<file path="config.mk">
export PLATFORM = asap7
export DESIGN_NAME = varredor_canais
export DESIGN_NICKNAME = d
export VERILOG_FILES = /design/src/rtl/varredor_canais.sv
export SDC_FILE = /design/constraint.sdc
export NUM_CORES = 1
export LEC_CHECK = 0
export BUFFER_PORTS_ARGS = -buffer_cell BUFx3_ASAP7_75t_R
export CORE_UTILIZATION = 40
export CORNER = TC
export CTS_BUF_LIST = BUFx4_ASAP7_75t_R
export DETAILED_ROUTE_END_ITERATION = 8
export GPL_ROUTABILITY_DRIVEN = 0
export HOLD_SLACK_MARGIN = 5.0
export PLACE_DENSITY = 0.63
export SLEW_MARGIN = 20
export SYNTH_ARGS = -nofsm -noshare
export SYNTH_HDL_FRONTEND = slang
export SYNTH_SLANG_ARGS = --single-unit
</file>
<file path="constraint.sdc">
# times in ps, capacitances in fF
create_clock -name clk -period 393 [get_ports clk]
set_input_delay 78.6 -clock clk [delete_from_list [all_inputs] [get_ports clk]]
set_output_delay 78.6 -clock clk [all_outputs]
set_load 1 [all_outputs]
</file>
<file path="src/rtl/varredor_canais.sv">
// varredor_canais: masked 8-channel mux scanner; iniciar/continuo/mascara in, endereco out, dados_selecionados sampled after ESPERA settle cycles, dado_saida/canal_saida/valido with pronto handshake, ocupado and fim_varredura status
module varredor_canais #(
  parameter int LARGURA = 8,
  parameter int ESPERA  = 1
) (
  input  logic               clk,
  input  logic               rst,
  input  logic               iniciar,
  input  logic               continuo,
  input  logic [7:0]         mascara,
  output logic [2:0]         endereco,
  input  logic [LARGURA-1:0] dados_selecionados,
  output logic [LARGURA-1:0] dado_saida,
  output logic [2:0]         canal_saida,
  output logic               valido,
  input  logic               pronto,
  output logic               ocupado,
  output logic               fim_varredura
);
  typedef enum logic [2:0] {OCIOSO, BUSCA, ESTABILIZA, ENTREGA, FIM} estado_t;
  estado_t estado_q, estado_d;
  logic [2:0] canal_q, canal_d, canal_saida_q, canal_saida_d;
  logic [3:0] cont_q, cont_d;
  logic [7:0] masc_q, masc_d;
  logic [LARGURA-1:0] dado_q, dado_d;
  always_comb begin
    estado_d = estado_q;
    canal_d = canal_q;
    canal_saida_d = canal_saida_q;
    cont_d = cont_q;
    masc_d = masc_q;
    dado_d = dado_q;
    case (estado_q)
      OCIOSO:
        if (iniciar && |mascara) begin
          masc_d = mascara;
          canal_d = '0;
          estado_d = BUSCA;
        end
      BUSCA:
        if (masc_q[canal_q]) begin
          cont_d = 4'(ESPERA - 1);
          estado_d = ESTABILIZA;
        end else if (canal_q == 3'd7) estado_d = FIM;
        else canal_d = canal_q + 3'd1;
      ESTABILIZA:
        if (cont_q == '0) begin
          dado_d = dados_selecionados;
          canal_saida_d = canal_q;
          estado_d = ENTREGA;
        end else cont_d = cont_q - 4'd1;
      ENTREGA:
        if (pronto) begin
          estado_d = canal_q == 3'd7 ? FIM : BUSCA;
          canal_d = canal_q == 3'd7 ? canal_q : canal_q + 3'd1;
        end
      FIM:
        if (continuo && |mascara) begin
          masc_d = mascara;
          canal_d = '0;
          estado_d = BUSCA;
        end else estado_d = OCIOSO;
      default: estado_d = OCIOSO;
    endcase
  end
  always_ff @(posedge clk or posedge rst) begin
    if (rst) begin
      estado_q <= OCIOSO;
      canal_q <= '0;
      canal_saida_q <= '0;
      cont_q <= '0;
      masc_q <= '0;
      dado_q <= '0;
    end else begin
      estado_q <= estado_d;
      canal_q <= canal_d;
      canal_saida_q <= canal_saida_d;
      cont_q <= cont_d;
      masc_q <= masc_d;
      dado_q <= dado_d;
    end
  end
  assign endereco = canal_q;
  assign dado_saida = dado_q;
  assign canal_saida = canal_saida_q;
  assign valido = estado_q == ENTREGA;
  assign ocupado = estado_q != OCIOSO;
  assign fim_varredura = estado_q == FIM;
endmodule

</file>
==> flow_summary.json, run 1 <==
{
  "cpPeakStageDelay_ps": 98,
  "crit_arrival_ps": 250,
  "irDropWorstVdd_uv": 2940,
  "min_period_ps": 329,
  "cts_tree": "built",
  "hold_class": "in -> async",
  "timing.final.hold_violations": 0,
  "avgSynthCellArea_um2": 0.139,
  "crit_path_start_kind": "register",
  "fp.dieW_um": 9.83,
  "synth_seq_cells": 29,
  "crit_start": "estado_q[0]",
  "synth-main-ff-cell": "DFFASRHQNx1",
  "wl_um": 467,
  "n_antenna_cell": 0,
  "utilization_pct": 52.4,
  "ys.warnings.count": 1,
  "r2r_start": "estado_q[0]",
  "die-height_um": 9.83,
  "async_flop_share_pct": 100,
  "io_buffers": 37,
  "dieArea_um2": 96.7,
  "overflow": 0,
  "cts-root-buf": "BUFx4",
  "setup_viol": 0,
  "numCtsBuffers": 5,
  "fin_area_um2": 30.8,
  "reg2regPathDepth": 6,
  "cp_data_required_time_ps": 314,
  "ys_seq_area_share_pct": 44.8,
  "ant_nets": 0,
  "drc": 0,
  "ctsResizeCount": 0,
  "clock-skew-final_ps": 3.20,
  "synthDominantCellAreaShare_pct": 44.8,
  "initial_core_util_pct": 41.7,
  "cap_viol_max_count": 0,
  "first_pass_iters": 4,
  "ys_types": 32,
  "grt_setup_unrepaired": "no",
  "grtUsageTotal_pct": 6.24,
  "grt_pass1_vias": 1798,
  "io_pins": 38,
  "worstMarginPinSlew_ps": 144,
  "period_share_pct": 83.6,
  "grt_max_degree": 30,
  "critPathMaxFanout": 10,
  "fill_cells": 344,
  "syn-cell-area_um2": 24.5,
  "drtIter0Drc": 25,
  "dpl_cell_area_um2": 29.9,
  "power_density_nw_per_um2": 17300,
  "cts_setup_buffers": 0,
  "hold_buffers": 0,
  "synth.area.top_cells": "DFFASRHQNx1 45%, OA21x2 10%, AO21x1 6.8%",
  "path_class": "reg -> out",
  "crit_chain": "INVx1 -> AND3x1 -> BUFx3",
  "cts_buffer_depth": 2,
  "clk_pin_slew_ps": 19,
  "status": "finished, final reports clean",
  "nets": 265,
  "max_slew_margin_pct": 54.9,
  "rows": 28,
  "routedWlPerCell_um": 1.56,
  "reg2reg_to": "endereco[1]",
  "crit_slowest_cell": "DFFASRHQNx1",
  "synth_cells": 177,
  "reg2reg_slack_ps": 78,
  "layout-drive-gt1-share_pct": 39.1,
  "p_leak_nw": 21.6,
  "clock_latency_ps": 53,
  "synth_top_area_cell": "DFFASRHQNx1",
  "achievable-frequency_mhz": 3040,
  "finalPower_w": 0.000532,
  "num_vias": 1803,
  "htreeDepth": 2,
  "clock_sinks": 29,
  "syn2layout_area_growth_pct": 25.6,
  "tns_ps": 0,
  "coreArea_um2": 58.8,
  "viasPerCell": 6.03,
  "endpoint_kind": "output pin",
  "finalMaxSlewViolations": 0,
  "hpwl_um": 343,
  "grt_pass1_wl_um": 788
}
-- synthesized netlist by cell type (4+ instances only) --
cell type     n
AND2x2       11
AND3x1        6
AND4x1        4
AO21x1       19
BUFx2         5
DFFASRHQNx1  29
INVx1        22
NAND2x1      13
NOR2x1        7
OA211x2       5
OA21x2       24
OR3x1         4
OR4x1         4
-- report_power, final --
group / switching (W) / internal [W]
Sequential: 0.0000381 / 0.000139
Combinational: 0.000136 / 0.000168
Clock: 0.0000277 / 0.0000236
Total: 0.000202 / 0.000331
-- placed cells by master, fill, tap and decap left out --
master and count:
AND5x1 1, AO221x1 2, AO22x1 2, NAND3x2 1
TIEHIx1 29, OA211x2 5, DFFASRHQNx1 29, AOI22x1 1
INVx1 22, AO222x2 1, OAI21x1 1, OA33x2 1
OA22x2 1, OR4x1 4, AND2x2 11, NOR2x1 7
OR5x1 1, NAND2x1 13, INVx2 2, AO21x1 19
INVx3 1, BUFx6f 2, AOI21x1 1, OR2x2 1
AOI211x1 2, OR3x1 4, OA21x2 24, BUFx4 5
AND3x1 6, BUFx3 40, AND4x1 4
-- flip-flops by register name (all words and copies together), names as in the netlist --
| name | count |
|---|---|
| canal_saida | 3 |
| masc_q | 8 |
| dado_saida | 8 |
| cont_q | 4 |
| endereco | 3 |
| estado_q | 3 |
-- cells by family (layout without fill, tap and decap cells) --
family,Yosys count,in the layout,share of synthesized area [%]
compound gates,60,60,26.3
flops,29,29,44.8
other cells,1,29,0.178
buf+inv,34,72,8.32
simple gates,53,53,20.4
-- per-stage QoR --
step | std cells | setup WS, ps | hold WS (ps)
6_report | 299 | 64.3 | 39.4
5_1_grt | 299 | 56.9 | 40.7
4_1_cts | 297 | 66.6 | 45.2
3_5_place_dp | 291 | 78.7 | 67.9
3_3_place_gp | 291 | 79.8 | 67.9
2_1_floorplan | 205 | 90.9 | 63.7
-- worst max-delay path by stage --
stage                        endpoint  cells past startpoint
final                          valido                      3
after detailed placement  estado_q[0]                      7
after global routing           valido                      3
after CTS                      valido                      3
after floorplan           estado_q[0]                      7
after global placement    estado_q[0]                      7
-- critical path, delay by kind of cell (launching register included) --
kind,cells,cell delay (ps)
buffers and inverters,2,59
DFF,1,98
and+or+nand+nor,1,39
-- routing by layer --
layer | routed length [um] | GRT usage (%)
M5 | 27 | 2.86
M6 | 0 | 0
M4 | 34 | 2.29
M2 | 186 | 14.1
M7 | 0 | 0
M3 | 219 | 11.5
-- layout make-up --
type / count / area, um^2 / share of cell area, %
clock buffer: 5 / 0.510 / 1.66
sequential: 29 / 11.0 / 35.7
inverter: 24 / 1.09 / 3.55
clock inverter: 1 / 0.0583 / 0.189
tie: 29 / 1.27 / 4.12
timing repair buffer: 42 / 3.79 / 12.3
tap: 56 / 1.63 / 5.30
multi-input combinational: 113 / 11.5 / 37.2
No activity file was read; power rests on OpenSTA's default activity.
==> run 2: changes to the inputs <==
PLACE_DENSITY = 0.66   (was 0.63)
clock period = 300 ps   (was 393 ps; I/O delays follow)
==> run 2 against run 1 <==
Compared with the run above: die area unchanged; design area grew 4.0%; critical path depth is 4 higher; routed wire length rose by 0.43%; register-to-register slack got worse by 70 ps; largest cell class unchanged; clock skew hardly changed; critical endpoint is now endereco[1]; critical path type is now reg -> reg; worst setup slack worse by 56 ps.
==> flow_summary.json, run 2 (same netlist as run 1, synthesis figures left out) <==
{
  "numCtsBuffers": 5,
  "achievable-frequency_mhz": 3430,
  "setup_viol": 0,
  "timing.final.hold_violations": 0,
  "syn2layout_area_growth_pct": 30.5,
  "cts-root-buf": "BUFx4",
  "wl_um": 469,
  "cp_data_required_time_ps": 352,
  "initial_core_util_pct": 41.7,
  "coreArea_um2": 58.8,
  "cts_tree": "built",
  "first_pass_iters": 3,
  "grt_pass1_vias": 1806,
  "clock-skew-final_ps": 3.23,
  "viasPerCell": 5.91,
  "mostFrequentLayoutCell": "BUFx3",
  "io_buffers": 37,
  "dpl_cell_area_um2": 31.1,
  "drc": 0,
  "clock_sinks": 29,
  "r2r_start": "endereco[1]",
  "layout-drive-gt1-share_pct": 42.4,
  "dpl.cell_count": 302,
  "worstMarginPinSlew_ps": 147,
  "hold_path.startpoint": "dados_selecionados[0]",
  "grt_setup_unrepaired": "no",
  "finalMaxSlewViolations": 0,
  "hold_class": "in -> reg",
  "cts_buffer_depth": 2,
  "die-height_um": 9.83,
  "tns_ps": 0,
  "holdPathStages": 2,
  "hpwl_um": 364,
  "cpPeakStageDelay_ps": 62,
  "dieArea_um2": 96.7,
  "irDropWorstVdd_uv": 3790,
  "drtIter0Drc": 32,
  "grt_pass1_wl_um": 794,
  "period_share_pct": 97.2,
  "reg2regPathDepth": 7,
  "max_slew_margin_pct": 54.2,
  "power_density_nw_per_um2": 23100,
  "cp_num_cells": 7,
  "rows": 28,
  "critical_path.top_delay_family": "compound AO/OA/AOI/OAI gates",
  "hold_buffers": 0,
  "crit_slowest_cell": "DFFASRHQNx1",
  "critPathMaxFanout": 9,
  "nets": 275,
  "path_buf_inv": 1,
  "layoutNonFillerInstCount": 311,
  "htreeDepth": 2,
  "cap_viol_max_count": 0,
  "status": "finished, final reports clean",
  "ant_nets": 0,
  "multiInputGateArea_um2": 11.5,
  "p_leak_nw": 23.7,
  "cpMostUsedCell": "OA211x2",
  "grtUsageTotal_pct": 6.27,
  "endpoint_kind": "register",
  "n_antenna_cell": 0,
  "clk_pin_slew_ps": 21,
  "fin_area_um2": 32.0,
  "routedWlPerCell_um": 1.51,
  "final_cell_mix": "47 x BUFx3, 29 x DFFASRHQNx1, 29 x TIEHIx1",
  "clock_latency_ps": 54,
  "crit_chain": "BUFx6f -> OR4x1 -> OA211x2 -> AO21x1 -> OA211x2 -> AND5x1 -> AO221x1",
  "crit_path_start_kind": "register",
  "io_pins": 38,
  "regArea_um2": 11.0,
  "num_vias": 1838,
  "path_class": "reg -> reg",
  "fill_cells": 355,
  "crit_start": "endereco[1]",
  "utilization_pct": 54.5,
  "min_period_ps": 292,
  "fp.dieW_um": 9.83,
  "crit_arrival_ps": 344,
  "overflow": 0,
  "grt_max_degree": 30
}
## run 2: cell types whose count changed in the layout (fill, tap and decap cells not counted), sizes merged
| cell | previous run | this run |
|---|---|---|
| BUF | 47 | 57 |
| INV | 25 | 27 |
## run 2: per-layer routing
layer  wire [um]  track usage, %  part of all wire [%]  vias to the layer above
M4            34            2.66                   7.2                       35
M1             -               -                     -                      733
M6             0               0                     0                        0
M7             0               0                     0                        -
M2           175            13.1                    37                      979
M3           234            12.5                    50                       91
M5            24            2.47                   5.1                        0
## run 2: path summary, 6_finish.rpt
kind | endpoint | slack (ps)
min in group asynchronous | dado_saida[7] | 32
worst max register to register | endereco[1] | 8
max in group asynchronous | estado_q[2] | 241
worst min register to register | cont_q[3] | 66
worst min-delay path | dado_saida[0] | 25
worst max-delay path | endereco[1] | 8
## run 2: area by class of cell
type / instances / area share (%)
multi-input cells: 113 / 35.8
flip-flops and latches: 29 / 34.3
repair buffers: 52 / 15.1
well taps: 56 / 5.10
tie cells: 29 / 3.96
inverters: 24 / 3.41
clock buffers: 5 / 1.59
clock inverters: 3 / 0.683
## run 2: timing repair
item | in CTS | in global routing
hold endpoints to repair | 0 | 0
resized for setup | 0 | 2
setup endpoints to repair | 0 | 1
setup buffers | 0 | 1
## run 2: worst register-to-register path: stages (launching register included)
cell         delay (ps)
DFFASRHQNx1          62
BUFx6f               27
OR4x1                38
OA211x2              38
AO21x1               22
OA211x2              43
AND5x1               30
AO221x1              30
## run 2: per-stage QoR
stage | worst slack (ps) | power (W) | hold WS [ps]
CTS | 0.535 | 0.000739 | 24.5
floorplan | 6.63 | 0.000564 | 63.7
finish | 8.30 | 0.000741 | 24.8
global placement | 4.56 | 0.000661 | 66.9
global route | 1.66 | 0.000770 | 23.0
detailed placement | 2.06 | 0.000663 | 66.8
## run 2: power breakdown
group          switching [W]  internal [W]
combinational       0.000207      0.000249
clock              0.0000431     0.0000338
sequential         0.0000261      0.000182
total               0.000276      0.000465
==> run 3: changes to the inputs <==
--- a/config.mk
+++ b/config.mk
@@ -12,4 +12,5 @@
 export DETAILED_ROUTE_END_ITERATION = 8
 export GPL_ROUTABILITY_DRIVEN = 0
+export GPL_TIMING_DRIVEN = 1
 export HOLD_SLACK_MARGIN = 5.0
 export PLACE_DENSITY = 0.66
==> constraint.sdc (replaced) <==
# times in ps, capacitances in fF
create_clock -name clk -period 300 [get_ports clk]
set_input_delay 30 -clock clk [delete_from_list [all_inputs] [get_ports clk]]
set_output_delay 30 -clock clk [all_outputs]
set_load 1 [all_outputs]
==> run 3 against run 2 <==
Compared with the run above: design area rose by 3.3%; clock power fell by 0.8%; routed wire length up 6.0%; highest routed layer unchanged; die area stayed put; sequential power is essentially flat; register-to-register slack about the same; worst setup slack worse by 0.23 ps; largest cell class unchanged; combinational power shrank 2%; hold slack worse by 13 ps; via count grew 5.1%; clock-buffer cell count unchanged; non-clock buffer count rose by 17; critical endpoint is now estado_q[0].
==> flow_summary.json, run 3 (same netlist as run 1, synthesis figures left out) <==
{
  "coreArea_um2": 58.8,
  "endpoint_kind": "register",
  "reg2regPathDepth": 6,
  "htreeDepth": 2,
  "initial_core_util_pct": 41.7,
  "viasPerCell": 5.89,
  "crit_path_start_kind": "register",
  "clock-skew-final_ps": 3.31,
  "grt_max_degree": 18,
  "cp_data_required_time_ps": 339,
  "overflow": 0,
  "io_pins": 38,
  "tns_ps": 0,
  "setup_viol": 0,
  "clock_latency_ps": 54,
  "reg2reg_to": "estado_q[0]",
  "clock_sinks": 29,
  "critPathMaxFanout": 5,
  "final_cell_mix": "50 x BUFx3, 29 x DFFASRHQNx1, 29 x TIEHIx1",
  "r2r_start": "estado_q[2]",
  "max_slew_margin_pct": 67.1,
  "cts_tree": "built",
  "dieArea_um2": 96.7,
  "grt_setup_unrepaired": "no",
  "timing.final.hold_violations": 0,
  "num_vias": 1932,
  "crit_arrival_ps": 331,
  "rows": 28,
  "period_share_pct": 97.3,
  "irDropWorstVdd_uv": 4080,
  "clockPowerShare_pct": 10.4,
  "n_antenna_cell": 0,
  "finalMaxSlewViolations": 0,
  "worstMarginPinSlew_ps": 105,
  "min_period_ps": 292,
  "wl_um": 497,
  "cts_setup_buffers": 0,
  "syn2layout_area_growth_pct": 34.8,
  "worst_slack_ps": 8.07,
  "numCtsBuffers": 5,
  "grtUsageTotal_pct": 6.53,
  "hold_class": "in -> async",
  "p_sw_w": 0.000276,
  "mostFrequentLayoutCell": "BUFx3",
  "post-place-ws_ps": 10.8,
  "p_leak_nw": 24.5,
  "drtIter0Drc": 46,
  "fp.dieW_um": 9.83,
  "ant_nets": 0,
  "path_class": "reg -> reg",
  "clk_pin_slew_ps": 21,
  "die-height_um": 9.83,
  "status": "finished, final reports clean",
  "reg2reg_slack_ps": 8,
  "utilization_pct": 56.3,
  "routedWlPerCell_um": 1.52,
  "power_density_nw_per_um2": 22300,
  "grt_pass1_wl_um": 820,
  "nets": 292,
  "p_sw_share_pct": 37.4,
  "cts_buffer_depth": 2,
  "hpwl_um": 380,
  "achievable-frequency_mhz": 3430,
  "io_buffers": 37,
  "drc": 0,
  "p_int_w": 0.000461,
  "first_pass_iters": 4,
  "grt_pass1_vias": 1905,
  "power_frac_seq_pct": 28.7,
  "layout-drive-gt1-share_pct": 45.6,
  "cap_viol_max_count": 0,
  "combPwrFrac_pct": 61.0,
  "cts-root-buf": "BUFx4"
}
-- run 3: worst max-delay path, cell delays in order (launching register included) --
cell,delay [ps]
DFFASRHQNx1,81
INVx1,28
OR3x1,39
OR5x1,42
OA211x2,48
NAND2x1,15
OA21x2,22
-- run 3: layer usage --
layer / GRT usage (%) / wire, um / vias to the layer above
M7: 0 / 0 / -
M6: 0 / 0 / 0
M5: 2.43 / 23 / 0
M4: 2.79 / 34 / 35
M3: 13.9 / 262 / 87
M2: 12.7 / 177 / 1043
M1: - / - / 767
-- run 3: worst max-delay path by stage --
stage           startpoint          end  cells past startpoint
3_5_place_dp   endereco[1]  endereco[1]                      7
6_report       estado_q[2]  estado_q[0]                      6
3_3_place_gp   estado_q[2]  estado_q[0]                      6
2_1_floorplan  estado_q[1]  estado_q[0]                      7
4_1_cts        endereco[1]  endereco[1]                      7
5_1_grt        estado_q[2]  estado_q[0]                      6
-- run 3: per-stage QoR --
step	area, um^2	hold WS [ps]	total power [W]	instances
floorplan	25.8	40.7	0.000564	205
global placement	31.1	55.9	0.000657	303
detailed placement	31.1	56.1	0.000660	303
CTS	33.1	12.1	0.000740	328
global route	33.1	10.6	0.000766	328
finish	33.1	11.3	0.000736	328
-- run 3: what timing repair did --
item                                   in CTS  in global routing
endpoints found under the hold margin      28                  0
hold buffers                               17                  0
resized for setup                           0                  0
-- run 3: layout make-up --
cell class | instances | area [um^2]
tie cells | 29 | 1.27
multi-input cells | 113 | 11.5
repair buffers | 69 | 5.90
clock buffers | 5 | 0.510
fillers | 349 | 25.7
clock inverters | 3 | 0.219
inverters | 24 | 1.09
flip-flops and latches | 29 | 11.0
well taps | 56 | 1.63
-- run 3: power groups by stage --
stage	logic, W	clock network, W	registers, W
after global placement	0.000443	0	0.000214
after floorplan	0.000355	0	0.000209
after global routing	0.000471	0.0000810	0.000214
after CTS	0.000451	0.0000772	0.000211
after detailed placement	0.000445	0	0.000215
final	0.000449	0.0000763	0.000211
